**src/rtl/temp_log_buffer_pkg.sv**
```systemverilog
// Shared field widths and statistic reset values for the temperature log.
package temp_log_buffer_pkg;

    localparam int TEMP_W  = 8;
    localparam int HOUR_W  = 5;
    localparam int MIN_W   = 6;
    localparam int ENTRY_W = HOUR_W + MIN_W + TEMP_W;

    localparam logic [TEMP_W-1:0] MIN_INIT = 8'hFF;
    localparam logic [TEMP_W-1:0] MAX_INIT = 8'h00;

    typedef struct packed {
        logic [HOUR_W-1:0] hours;
        logic [MIN_W-1:0]  minutes;
        logic [TEMP_W-1:0] temp;
    } entry_t;

endpackage

```
**src/rtl/temp_log_buffer_log_ram.sv**
```systemverilog
// DEPTH x ENTRY_W register array: synchronous write, registered synchronous read.
module temp_log_buffer_log_ram
    import temp_log_buffer_pkg::*;
#(
    parameter int DEPTH = 16,
    parameter int AW    = 4
) (
    input  logic               clk,
    input  logic               reset,
    input  logic               we,
    input  logic [AW-1:0]      waddr,
    input  logic [ENTRY_W-1:0] wdata,
    input  logic               re,
    input  logic [AW-1:0]      raddr,
    output logic [ENTRY_W-1:0] rdata
);

    logic [ENTRY_W-1:0] mem [DEPTH];

    always_ff @(posedge clk) begin
        if (we) begin
            mem[waddr] <= wdata;
        end
    end

    // Only the read register is reset; it holds its value between pops.
    always_ff @(posedge clk or posedge reset) begin
        if (reset) begin
            rdata <= '0;
        end else if (re) begin
            rdata <= mem[raddr];
        end
    end

endmodule

```
**src/rtl/temp_log_buffer.sv**
```systemverilog
// Circular timestamped temperature log with pop read port and running min/max.
module temp_log_buffer
    import temp_log_buffer_pkg::*;
#(
    parameter int DEPTH = 16,
    parameter int AW    = 4
) (
    input  logic               clk,
    input  logic               reset,
    input  logic [TEMP_W-1:0]  rx_data,
    input  logic               rx_valid,
    input  logic [HOUR_W-1:0]  hours,
    input  logic [MIN_W-1:0]   minutes,
    input  logic               rd_req,
    output logic [ENTRY_W-1:0] rd_data,
    output logic               rd_valid,
    output logic [AW:0]        count,
    output logic               empty,
    output logic               full,
    output logic               overflow,
    input  logic               clr_stats,
    output logic [TEMP_W-1:0]  min_temp,
    output logic [TEMP_W-1:0]  max_temp
);

    localparam logic [AW:0] FULL_CNT = (AW+1)'(DEPTH);

    function automatic logic [TEMP_W-1:0] umin(input logic [TEMP_W-1:0] a,
                                               input logic [TEMP_W-1:0] b);
        return (a < b) ? a : b;
    endfunction

    function automatic logic [TEMP_W-1:0] umax(input logic [TEMP_W-1:0] a,
                                               input logic [TEMP_W-1:0] b);
        return (a > b) ? a : b;
    endfunction

    logic [AW-1:0] wr_ptr, rd_ptr;
    logic          do_wr, do_pop, overwrite;
    entry_t        wr_entry;

    assign empty     = (count == '0);
    assign full      = (count == FULL_CNT);
    assign do_wr     = rx_valid;
    assign do_pop    = rd_req && !empty;
    // A full write without a pop drops the oldest entry.
    assign overwrite = do_wr && full && !do_pop;

    assign wr_entry.hours   = hours;
    assign wr_entry.minutes = minutes;
    assign wr_entry.temp    = rx_data;

    temp_log_buffer_log_ram #(
        .DEPTH (DEPTH),
        .AW    (AW)
    ) u_ram (
        .clk   (clk),
        .reset (reset),
        .we    (do_wr),
        .waddr (wr_ptr),
        .wdata (wr_entry),
        .re    (do_pop),
        .raddr (rd_ptr),
        .rdata (rd_data)
    );

    always_ff @(posedge clk or posedge reset) begin
        if (reset) begin
            wr_ptr   <= '0;
            rd_ptr   <= '0;
            count    <= '0;
            rd_valid <= 1'b0;
        end else begin
            rd_valid <= do_pop;
            if (do_wr) begin
                wr_ptr <= wr_ptr + 1'b1;
            end
            if (do_pop || overwrite) begin
                rd_ptr <= rd_ptr + 1'b1;
            end
            if (do_wr && !do_pop && !full) begin
                count <= count + 1'b1;
            end else if (do_pop && !do_wr) begin
                count <= count - 1'b1;
            end
        end
    end

    // A clear coinciding with a write reloads the stats from that sample.
    always_ff @(posedge clk or posedge reset) begin
        if (reset) begin
            min_temp <= MIN_INIT;
            max_temp <= MAX_INIT;
            overflow <= 1'b0;
        end else if (clr_stats) begin
            min_temp <= do_wr ? rx_data : MIN_INIT;
            max_temp <= do_wr ? rx_data : MAX_INIT;
            overflow <= overwrite;
        end else begin
            if (do_wr) begin
                min_temp <= umin(min_temp, rx_data);
                max_temp <= umax(max_temp, rx_data);
            end
            if (overwrite) begin
                overflow <= 1'b1;
            end
        end
    end

endmodule

```
**config.mk**
```make
export PLATFORM = ihp-sg13g2
export DESIGN_NAME = temp_log_buffer
export DESIGN_NICKNAME = d
export VERILOG_FILES = /design/src/rtl/temp_log_buffer_pkg.sv /design/src/rtl/temp_log_buffer_log_ram.sv /design/src/rtl/temp_log_buffer.sv
export SDC_FILE = /design/constraint.sdc
export NUM_CORES = 1
export LEC_CHECK = 0
export ABC_CLOCK_PERIOD_IN_PS = 1630
export BUFFER_PORTS_ARGS = -buffer_cell sg13g2_buf_2
export CAP_MARGIN = 10
export CORE_ASPECT_RATIO = 1.4
export CORE_UTILIZATION = 53
export DETAILED_ROUTE_END_ITERATION = 16
export PLACE_DENSITY = 0.74
export SLEW_MARGIN = 20
export SYNTH_ARGS = -nofsm -noshare
export SYNTH_HDL_FRONTEND = slang
export SYNTH_SLANG_ARGS = --single-unit
```
**constraint.sdc**
```tcl
create_clock -name clk -period 1.63 [get_ports clk]
set_input_delay 0.0815 -clock clk [delete_from_list [all_inputs] [get_ports clk]]
set_output_delay 0.0815 -clock clk [all_outputs]
set_load 0.005 [all_outputs]
```
**ihp-sg13g2_excerpts/config.mk**
```make
# From ihp-sg13g2/config.mk (excerpt)
# The design's config.mk overrides what is set with ?=.
export DONT_USE_CELLS += \
sg13g2_lgcp_1 \
sg13g2_sighold \
sg13g2_slgcp_1 \
sg13g2_dfrbp_2
export MIN_ROUTING_LAYER    ?= Metal2
export MAX_ROUTING_LAYER    ?= Metal5
```
**ihp-sg13g2_excerpts/tech.lef**
```lef
# From ihp-sg13g2/lef/sg13g2_tech.lef (excerpt)
LAYER Metal2
  TYPE ROUTING ;
  DIRECTION VERTICAL ;
  PITCH 0.48 ;
  WIDTH 0.20 ;
END Metal2
LAYER Metal3
  TYPE ROUTING ;
  DIRECTION HORIZONTAL ;
  PITCH 0.42 ;
  WIDTH 0.20 ;
END Metal3
LAYER Metal4
  TYPE ROUTING ;
  DIRECTION VERTICAL ;
  PITCH 0.48 ;
  WIDTH 0.20 ;
END Metal4
LAYER Metal5
  TYPE ROUTING ;
  DIRECTION HORIZONTAL ;
  PITCH 0.42 ;
  WIDTH 0.20 ;
END Metal5
# From ihp-sg13g2/lef/sg13g2_stdcell.lef (excerpt)
SITE CoreSite
  CLASS CORE ;
  SIZE 0.48 BY 3.78 ;
END CoreSite
```
**ihp-sg13g2_excerpts/setRC.tcl**
```tcl
# From ihp-sg13g2/setRC.tcl (excerpt)
# kohm/um and pF/um, for estimates until the routed wires are extracted.
set_layer_rc -layer Metal2 -resistance 2.53519E-03 -capacitance 1.69121E-04
set_layer_rc -layer Metal3 -resistance 1.54329E-03 -capacitance 1.82832E-04
set_layer_rc -layer Metal4 -resistance 6.31424E-04 -capacitance 1.66454E-04
set_layer_rc -layer Metal5 -resistance 6.84051E-04 -capacitance 8.57431E-05
set_wire_rc -signal -resistance 2.07259E-03 -capacitance 1.73072E-04
set_wire_rc -clock -resistance 2.48603E-03 -capacitance 1.44812E-04
```
**ihp-sg13g2_excerpts/cells.lib**
```liberty
/* An excerpt, not the whole library; the values are those that the flow read. Cells: for some kinds
   of gate, the type with the most instances after synthesis of the first run. Some cells of the
   worst setup path after synthesis of the first run are included. Delay tables are given for some
   arcs of that path, cut to the rows and columns near its slews and loads. Of an arc's conditions,
   only those that set its delay on the path are kept. Everything else is left out. */
/* ihp-sg13g2/lib/sg13g2_stdcell_typ_1p20V_25C.lib */
library (sg13g2_stdcell_typ_1p20V_25C) {
  delay_model : table_lookup;
  capacitive_load_unit (1,pf);
  leakage_power_unit : "1pW";
  time_unit : "1ns";
  voltage_unit : "1V";
  input_threshold_pct_fall : 50;
  input_threshold_pct_rise : 50;
  nom_temperature : 25;
  nom_voltage : 1.2;
  output_threshold_pct_fall : 50;
  output_threshold_pct_rise : 50;
  slew_lower_threshold_pct_fall : 20;
  slew_lower_threshold_pct_rise : 20;
  slew_upper_threshold_pct_fall : 80;
  slew_upper_threshold_pct_rise : 80;
  operating_conditions (sg13g2_stdcell_typ_1p20V_25C) {
    process : 1;
    temperature : 25;
    voltage : 1.2;
  }
  lu_table_template (TIMING_DELAY_7x7ds1) {
    variable_1 : input_net_transition;
    variable_2 : total_output_net_capacitance;
  }
  cell (sg13g2_buf_1) {
    area : 7.2576;
    cell_leakage_power : 110.317;
    pin (X) {
      direction : "output";
      function : "A";
    }
    pin (A) {
      direction : "input";
      capacitance : 0.00226339;
      rise_capacitance : 0.00229273;
      fall_capacitance : 0.00223405;
    }
  }
  cell (sg13g2_buf_8) {
    area : 23.5872;
    pin (X) {
      direction : "output";
      function : "A";
      timing () {
        related_pin : "A";
        timing_sense : positive_unate;
        timing_type : combinational;
        cell_rise (TIMING_DELAY_7x7ds1) {
          index_1 ("0.0186, 0.0966");
          index_2 ("0.001, 0.1872");
          values ( \
            "0.0558704, 0.128711", \
            "0.0936785, 0.167695" \
          );
        }
      }
    }
    pin (A) {
      direction : "input";
      capacitance : 0.00856578;
      rise_capacitance : 0.00870885;
      fall_capacitance : 0.00842272;
    }
  }
  cell (sg13g2_dfrbpq_1) {
    area : 48.9888;
    cell_leakage_power : 510.516;
    pin (Q) {
      direction : "output";
      function : "IQ";
    }
    pin (CLK) {
      direction : "input";
      capacitance : 0.00276968;
      rise_capacitance : 0.00296935;
      fall_capacitance : 0.00253673;
    }
    pin (D) {
      direction : "input";
      capacitance : 0.00141962;
      rise_capacitance : 0.00140953;
      fall_capacitance : 0.00142972;
    }
    pin (RESET_B) {
      direction : "input";
      capacitance : 0.00508666;
      rise_capacitance : 0.00509659;
      fall_capacitance : 0.00507838;
    }
    ff (IQ,IQN) {
      clear : "RESET_B'";
      clocked_on : "CLK";
      next_state : "D";
    }
  }
  cell (sg13g2_inv_8) {
    area : 18.144;
    pin (Y) {
      direction : "output";
      function : "!(A)";
      timing () {
        related_pin : "A";
        timing_sense : negative_unate;
        timing_type : combinational;
        cell_fall (TIMING_DELAY_7x7ds1) {
          index_1 ("0.0186, 0.0966");
          index_2 ("0.001, 0.1872");
          values ( \
            "0.0159371, 0.0723144", \
            "0.0310848, 0.117886" \
          );
        }
      }
    }
    pin (A) {
      direction : "input";
      capacitance : 0.0224507;
      rise_capacitance : 0.0228521;
      fall_capacitance : 0.0220493;
    }
  }
  cell (sg13g2_mux2_1) {
    area : 18.144;
    cell_leakage_power : 246.339;
    pin (X) {
      direction : "output";
      function : "(!S*A0)+(S*A1)";
    }
    pin (A0) {
      direction : "input";
      capacitance : 0.00278055;
      rise_capacitance : 0.00282301;
      fall_capacitance : 0.00273808;
    }
    pin (A1) {
      direction : "input";
      capacitance : 0.00288461;
      rise_capacitance : 0.0029269;
      fall_capacitance : 0.00284232;
    }
    pin (S) {
      direction : "input";
      capacitance : 0.00505031;
      rise_capacitance : 0.00509659;
      fall_capacitance : 0.00500403;
    }
  }
  cell (sg13g2_nand2b_2) {
    area : 14.5152;
    pin (Y) {
      direction : "output";
      function : "!(!A_N*B)";
      timing () {
        related_pin : "A_N";
        timing_sense : positive_unate;
        timing_type : combinational;
        cell_rise (TIMING_DELAY_7x7ds1) {
          index_1 ("0.0186, 0.0966");
          index_2 ("0.001, 0.0468, 0.078");
          values ( \
            "0.0679004, 0.13623, 0.179769", \
            "0.107314, 0.176272, 0.219833" \
          );
        }
      }
    }
    pin (A_N) {
      direction : "input";
      capacitance : 0.00219968;
      rise_capacitance : 0.00223209;
      fall_capacitance : 0.00216728;
    }
    pin (B) {
      direction : "input";
      capacitance : 0.00561566;
      rise_capacitance : 0.00570838;
      fall_capacitance : 0.00552294;
    }
  }
  cell (sg13g2_o21ai_1) {
    area : 9.072;
    pin (Y) {
      direction : "output";
      function : "!((A1+A2)*B1)";
      timing () {
        related_pin : "B1";
        timing_sense : negative_unate;
        timing_type : combinational;
        when : "(!A1 * A2)";
        cell_fall (TIMING_DELAY_7x7ds1) {
          index_1 ("0.0186, 0.0966");
          index_2 ("0.001, 0.0234");
          values ( \
            "0.0305325, 0.125421", \
            "0.0513187, 0.164905" \
          );
        }
      }
    }
    pin (A1) {
      direction : "input";
      capacitance : 0.00337155;
      rise_capacitance : 0.00346418;
      fall_capacitance : 0.00327892;
    }
    pin (A2) {
      direction : "input";
      capacitance : 0.0033406;
      rise_capacitance : 0.00352754;
      fall_capacitance : 0.00315366;
    }
    pin (B1) {
      direction : "input";
      capacitance : 0.00320963;
      rise_capacitance : 0.00329962;
      fall_capacitance : 0.00311964;
    }
  }
}
```
Cells and area after synthesis of the first run, for the excerpt's cell types
{ "synth_cell_usage": {"columns": ["lib_cell", "count", "area_um2"], "rows": [
  ["dfrbpq_1", 354, 17342.0],
  ["mux2_1", 343, 6223.4],
  ["buf_1", 59, 428.2],
  ["o21ai_1", 35, 317.5],
  ["buf_8", 3, 70.8],
  ["inv_8", 1, 18.1],
  ["nand2b_2", 1, 14.5],
  ["other types (28)", 326, 5242.7],
  ["all cells", 1122, 29657.3]
]} }

Cell delays on the worst setup path before layout of the first run
OpenSTA, ideal clock, no wires.
{ "synth_path_start": {"path_type": "reg-to-reg", "launch_clock_arrival_ns": 0.0000} }
{ "synth_arcs": {"columns": ["lib_cell", "arc", "edges", "input_transition_ns", "fanout", "load_cap_pF", "arc_delay_ns"], "rows": [
  ["dfrbpq_1", "CLK -> Q", "rise -> fall", 0.0000, 2, 0.0134, 0.1757],
  ["buf_8", "A -> X", "fall -> fall", 0.0501, 7, 0.0250, 0.0866],
  ["nor4_2", "A -> Y", "fall -> rise", 0.0260, 3, 0.0084, 0.1581],
  ["nor2b_2", "B_N -> Y", "rise -> rise", 0.1358, 2, 0.0072, 0.1479],
  ["nand2b_2", "A_N -> Y", "rise -> rise", 0.0559, 1, 0.0087, 0.0983],
  ["buf_8", "A -> X", "rise -> rise", 0.0368, 9, 0.0477, 0.0830],
  ["inv_8", "A -> Y", "rise -> fall", 0.0377, 5, 0.0132, 0.0238],
  ["and2_2", "B -> X", "fall -> fall", 0.0147, 1, 0.0084, 0.0830],
  ["buf_8", "A -> X", "fall -> fall", 0.0297, 10, 0.0433, 0.0833],
  ["buf_16", "A -> X", "fall -> fall", 0.0320, 10, 0.0295, 0.0746],
  ["a22oi_1", "B2 -> Y", "fall -> rise", 0.0220, 1, 0.0033, 0.0637],
  ["o21ai_1", "B1 -> Y", "rise -> fall", 0.0702, 1, 0.0014, 0.0464]
]} }
{ "synth_path_end": {"arrival_ns": 1.1243, "required_ns": 1.5062, "path_slack_ns": 0.3819} }

==> results by group, run 1 <==
Cells and area
  • Area delta synth->final: 19.73%
  • Post-layout util: 64.60%
  • Final std cells w/o fill: 1,608
  • Final instance area: 35,510 µm²
  • Fill cells: 2,417
  • Share of layout cells above drive strength 1: 11.32%
  • Antenna diodes: 0
  • # nets final: 1,630

Global routing
  • Total grt overflow: 0
  • Total GRT Usage: 9.413%
  • Vias in the first global route: 10.50k
  • First-pass GRT wire length: 79,480 µm
  • Antenna violations before repair: 0
  • Pin count of the biggest net entering global routing: 9

Detailed routing
  • Post-Route WL: 53,110 µm
  • Via/cell ratio: 6.071
  • WL per Instance: 33.03 µm
  • DRC: 0
  • Drt first pass iters: 5
  • Routed Antenna Nets: 0
  • DR vias: 9,762
  • DRT iter0 DRCs: 464

Timing
  • Final clock skew: 8.664 ps
  • Count of final hold-check violations: 0
  • Unrepaired setup endpoints after global routing: no
  • Setup TNS: 0 ps
  • Final min period: 1468 ps
  • Actual slew at the worst max-slew pin: 479.4 ps
  • Fin crit share: 90.09%
  • Setup WS post-layout: 161.6 ps
  • Hold_ws: 46.50 ps
  • Slew Viols, Final: 0
  • Relative slew slack: 80.88%
  • Final setup viols: 0
  • Pins over their fanout limit: 0
  • Fmax: 681.0 MHz

Logic synthesis
  • Synthesized area: 29,660 µm²
  • Top-area cell type share of the netlist area: 58.47%
  • Gate Count Post-Synth: 1,122
  • Synth cell types: 35
  • Post-synthesis sequential area ratio: 58.47%
  • Ranking of synthesized cells by area: dfrbpq_1 (58%), mux2_1 (21%), mux4_1 (9.8%), buf_1 (1.4%), buf_2 (1.2%)
  • Ys Warns: 1
  • Cell taking the most area after synthesis: dfrbpq_1
  • Mean Syn Cell Area: 26.43 µm²
  • Post-synthesis register bit count: 354

Critical path
  • R2R Setup Slk: 160 ps
  • CP max stage cell: buf_1
  • Reg-to-reg startpoint: wr_ptr[0]
  • Cell breakdown of the critical path: nand2b_1 -> or2_1 -> nor2_1 -> buf_1 -> mux2_1
  • R2R depth: 5
  • Worst Path Required: 1830 ps
  • CP Max Fanout: 7
  • Crit path capture type: flip-flop
  • CP endpoint: u_ram.mem[12][11]
  • Critical Path Max Stage Delay: 330 ps
  • Crit. Startpoint: wr_ptr[0]
  • Critical Path AT: 1670 ps
  • Reg2reg end: u_ram.mem[12][11]
  • Crit path kind: flip-flop to flip-flop
  • Startpoint Class: flip-flop

Clocking
  • CTS tree: built
  • Clk buf depth: 3
  • Setup bufs post-CTS: 0
  • CTS buffer count: 54
  • CTS Sinks: 354
  • Clk pin slew, worst setup/hold paths: 30 ps
  • H-tree Lvls: 3
  • Clock root buffer: buf_8
  • Worst skew pair latency: 320 ps

Placement
  • DP Area: 32,880 µm²
  • Final GP Congestion: 0.4719
  • Setup Slack @ Placement: 54.57 ps
  • HPWL Detailed: 39,270 µm
  • IO buf count: 67
  • Placed insts: 1,538

Die
  • Core area: 54,970 µm²
  • # rows: 73
  • Die Ht: 314.9 µm
  • Initial Util: 53.96%
  • Ports: 68
  • Area of the die: 73,980 µm²
  • Chip width: 234.9 µm
  • Tap cells: 0

Power
  • Pleak: 1495 nW
  • Peak VDD IR: 19.14 mV
  • Cell Pwr Density: 989.8 nW/µm²
  • Pwr Total: 35.15 mW

Job
  • Max-Cap Viols: 0

Run status
  • Outcome: complete, no violations

Min path
  • Min-Delay Path Class: primary input to flip-flop
[logic make-up (layout without fill, tap and decap cells)]
logic type	after synthesis	in the layout	synth area share (%)
compound gates	78	78	2.701
mux	419	419	30.75
other cells	1	304	0.02447
xor+xnor	11	11	0.5384
buf+inv	154	337	4.362
flops	354	354	58.47
simple gates	105	105	3.151
[Yosys cell counts, drive strengths merged]
cell / n
mux2: 343
dfrbpq: 354
xnor2: 8
a22oi: 24
nand3b: 2
nor3: 9
nand4: 2
a21o: 8
nor2b: 15
nor2: 18
xor2: 3
nor4: 5
nand2: 23
mux4: 76
and4: 2
buf: 113
and2: 2
or2: 5
nand2b: 10
inv: 41
o21ai: 35
a221oi: 4
a21oi: 7
tiehi: 1
nand3: 12
[report_power, final]
part / switching, mW / internal (mW) / total, mW
Clock: 2.50 / 4.75 / 7.25
Combinational: 3.32 / 5.70 / 9.02
Sequential: 1.55 / 17.3 / 18.9
Total: 7.36 / 27.8 / 35.1
[sequential cells by signal, summed over array words and instances, names as in the netlist]
name / count
count: 5
max_temp: 8
min_temp: 8
overflow: 1
rd_ptr: 4
rd_valid: 1
u_ram.mem: 304
u_ram.rdata: 19
wr_ptr: 4
[worst min-delay path by stage]
stage	start	slack, ps	depth (start not counted)	endpoint
after floorplan	rd_valid	240	0	rd_valid
after global placement	hours[4]	280	2	u_ram.mem[0][18]
after detailed placement	minutes[0]	280	2	u_ram.mem[0][8]
after CTS	rx_data[3]	10	4	max_temp[3]
after global routing	rx_data[3]	7	4	max_temp[3]
final	rx_data[3]	50	4	max_temp[3]
[critical path: cells and delay by family (launching register included)]
kind / cells / cell delay, ps
multiplexers: 1 / 240
flip-flops: 1 / 210
AND/OR/NAND/NOR: 3 / 570
buffers and inverters: 1 / 330
[placed cells by master, fill, tap and decap left out]
master	synthesis	final
nor4_2	1	1
dfrbpq_1	354	354
nand3b_1	2	2
mux2_1	343	343
and4_1	2	2
nor3_1	9	9
nor2b_1	14	14
and2_1	1	1
nor2_2	0	1
buf_16	1	49
inv_1	40	40
mux4_1	76	76
nor2_1	18	17
nand4_1	2	2
a21oi_1	7	7
a21o_1	8	8
tiehi	1	304
nand2b_1	9	9
nor2b_2	1	1
nand3_1	12	12
buf_4	11	9
buf_8	3	21
o21ai_1	35	35
nand2_2	1	1
buf_2	39	96
xnor2_1	8	8
buf_1	59	109
nand2b_2	1	1
nand2_1	22	22
nor4_1	4	4
dlygate4sd3_1	0	12
xor2_1	3	3
a221oi_1	4	4
or2_1	5	5
a22oi_1	24	24
and2_2	1	1
inv_8	1	1
[final cells by class]
| type | count | area (µm²) | area share [%] |
|---|---|---|---|
| Sequential cell | 354 | 17340 | 48.84 |
| Multi-Input combinational cell | 613 | 11020 | 31.03 |
| Clock buffer | 58 | 2435 | 6.857 |
| Timing Repair Buffer | 238 | 2272 | 6.397 |
| Tie cell | 304 | 2206 | 6.213 |
| Inverter | 41 | 235.9 | 0.6642 |
[layer usage]
layer | wire length [µm] | GRT usage (%) | vias up
Metal2 | 29510 | 24.32 | 4496
Metal4 | 1230 | 0 | 0
Metal3 | 22370 | 14.30 | 171
Metal5 | 0 | 0 | -
Metal1 | - | - | 5095
[timing repair]
| action | 4_1_cts | 5_1_grt |
|---|---|---|
| hold endpoints to repair | 20 | 0 |
| hold buffers | 12 | 0 |
| resized for setup | 0 | 1 |
| endpoints found under the setup margin | 0 | 13 |
No activity file was read; power rests on OpenSTA's default activity.
==> inputs of run 2 (changes only) <==
--- a/config.mk
+++ b/config.mk
@@ -5,7 +5,7 @@
 export SDC_FILE = /design/constraint.sdc
 export NUM_CORES = 1
 export LEC_CHECK = 0
-export ABC_CLOCK_PERIOD_IN_PS = 1630
+export ABC_CLOCK_PERIOD_IN_PS = 1500
 export BUFFER_PORTS_ARGS = -buffer_cell sg13g2_buf_2
 export CAP_MARGIN = 10
 export CORE_ASPECT_RATIO = 1.4
==> constraint.sdc (replaced) <==
create_clock -name clk -period 1.5 [get_ports clk]
set_input_delay 0.075 -clock clk [delete_from_list [all_inputs] [get_ports clk]]
set_output_delay 0.075 -clock clk [all_outputs]
set_load 0.005 [all_outputs]
==> run 2 against run 1 <==
  * Combinational power increased by 10%
  * Critical path type unchanged
  * First-iteration DRC count up 15%
  * Non-clock buffer count increased by 3
==> results by group, run 2 (same netlist as run 1, synthesis figures left out) <==
Min path
  • Hold Path Sink: wr_ptr[1]
  • Min-Delay Path Class: primary input to flip-flop
  • Min-delay src: rx_valid
  • Hold depth: 3

Clocking
  • CTS tree: built
  • CTS Sinks: 354
  • H-tree Lvls: 3
  • Clk pin slew, worst setup/hold paths: 30 ps
  • CTS buffer count: 54
  • Post-CTS Resized: 0
  • Clk buf depth: 3
  • Setup bufs post-CTS: 0
  • Worst skew pair latency: 320 ps
  • Clock root buffer: buf_8
  • Hold buffers post-CTS: 13

Die
  • Chip width: 234.9 µm
  • Die Ht: 314.9 µm
  • Ports: 68
  • # rows: 73
  • Initial Util: 53.96%
  • Tap cells: 0
  • Core area: 54,970 µm²
  • Area of the die: 73,980 µm²

Detailed routing
  • DR vias: 9,766
  • DRT iter0 DRCs: 534
  • DRC: 0
  • WL per Instance: 32.59 µm
  • Drt first pass iters: 5
  • Post-Route WL: 52,500 µm
  • Via/cell ratio: 6.062
  • Routed Antenna Nets: 0

Run status
  • Outcome: complete, no violations

Global routing
  • Total GRT Usage: 9.353%
  • Total grt overflow: 0
  • Vias in the first global route: 10.60k
  • Antenna violations before repair: 0
  • Pin count of the biggest net entering global routing: 9
  • First-pass GRT wire length: 79,290 µm

Placement
  • HPWL Detailed: 39,540 µm
  • Setup Slack @ Placement: 140.5 ps
  • Placed insts: 1,540
  • Final GP Congestion: 0.4758
  • IO buf count: 67

Critical path
  • Worst Path Required: 1690 ps
  • Crit path capture type: flip-flop
  • Reg-to-reg startpoint: count[1]
  • R2R Setup Slk: 110 ps
  • Cell breakdown of the critical path: nor4_2 -> nor2b_2 -> nand2b_2 -> nor2_1 -> buf_1 -> a22oi_1 -> o21ai_1
  • Startpoint Class: flip-flop
  • CP max stage cell: dfrbpq_1
  • Critical Path AT: 1580 ps
  • Critical Path Max Stage Delay: 240 ps
  • Crit path kind: flip-flop to flip-flop
  • Reg2reg end: u_ram.rdata[16]
  • R2R depth: 7
  • CP Max Fanout: 6

Cells and area
  • Biggest register: u_ram.mem
  • # nets final: 1,633
  • Fill cells: 2,425
  • Commonest cells after routing, fill and taps aside: dfrbpq_1 (354), mux2_1 (343), tiehi (304)
  • Antenna diodes: 0
  • Number of flip-flops in the largest register: 304
  • Largest registers: u_ram.mem (304), u_ram.rdata (19)
  • Final std cells w/o fill: 1,611
  • Area delta synth->final: 19.96%
  • Commonest non-fill, non-tap cell in the layout: dfrbpq_1
  • Share of layout cells above drive strength 1: 11.73%

Job
  • Max-Cap Viols: 0

Power
  • Net load switching power: 8.001 mW
  • Clock power frac: 20.5%
  • Seq pwr share: 53.5%
  • Peak VDD IR: 18.01 mV
  • Pleak: 1487 nW
  • Switching share of power: 20.93%
  • Gate power share: 26.0%
  • Cell Pwr Density: 1075 nW/µm²
  • Pwr Total: 38.24 mW
  • P_int: 30.23 mW

Timing
  • Setup TNS: 0 ps
  • Pins over their fanout limit: 0
  • Fmax: 720.8 MHz
  • Relative slew slack: 81.10%
  • Fin crit share: 92.49%
  • Slew Viols, Final: 0
  • Final min period: 1387 ps
  • Unrepaired setup endpoints after global routing: no
  • Actual slew at the worst max-slew pin: 473.8 ps
  • Setup WS post-layout: 112.7 ps
  • Count of final hold-check violations: 0
  • Final clock skew: 11.10 ps
  • Final setup viols: 0
==> run 2: power groups by stage <==
stage / Combinational, mW / Clock [mW] / Sequential [mW]
5_1_grt: 10.7 / 8.22 / 20.8
3_5_place_dp: 9.91 / 0 / 20.6
2_1_floorplan: 7.78 / 0 / 19.9
6_report: 9.94 / 7.84 / 20.5
3_3_place_gp: 9.77 / 0 / 20.5
4_1_cts: 10.0 / 7.90 / 20.5
==> run 2: worst max path at each step <==
stage | endpoint | slack (ps) | startpoint
final | u_ram.rdata[16] | 110 | count[1]
after global routing | u_ram.rdata[0] | 20 | count[1]
after CTS | u_ram.rdata[16] | 120 | count[1]
after detailed placement | u_ram.rdata[16] | 140 | count[1]
after global placement | u_ram.mem[7][12] | 110 | wr_ptr[2]
after floorplan | u_ram.rdata[1] | 250 | count[0]
==> run 2: per-stage QoR <==
stage / util (%) / hold slack [ps] / area [µm²]
3_3_place_gp: 59.91 / 278.5 / 32930
4_1_cts: 64.73 / 13.61 / 35580
3_5_place_dp: 59.91 / 285.6 / 32930
6_report: 64.73 / 53.79 / 35580
5_1_grt: 64.73 / 26.41 / 35580
2_1_floorplan: - / 230.1 / 31860
==> run 2: area by class of cell <==
class / instances / area [µm²] / share of cell area (%)
sequential: 354 / 17340 / 48.74
multi-input combinational: 613 / 11020 / 30.96
clock buffer: 58 / 2435 / 6.844
timing repair buffer: 241 / 2344 / 6.589
tie: 304 / 2206 / 6.201
inverter: 41 / 235.9 / 0.6630
==> run 2: worst max-delay path: cells and delay by family, from the launching register on <==
kind / cells / cell delay, ps
AOI/OAI and AO/OA: 2 / 180
buffers and inverters: 1 / 230
and+or+nand+nor: 4 / 590
DFF: 1 / 240
==> run 2: routing by layer <==
layer	part of all wire [%]	up-vias	global-route usage (%)	wire (µm)
Metal5	0	-	0	0
Metal4	1.9	0	0.07011	984
Metal3	43	155	14.36	22450
Metal2	55	4513	23.90	29070
Metal1	-	5098	-	-
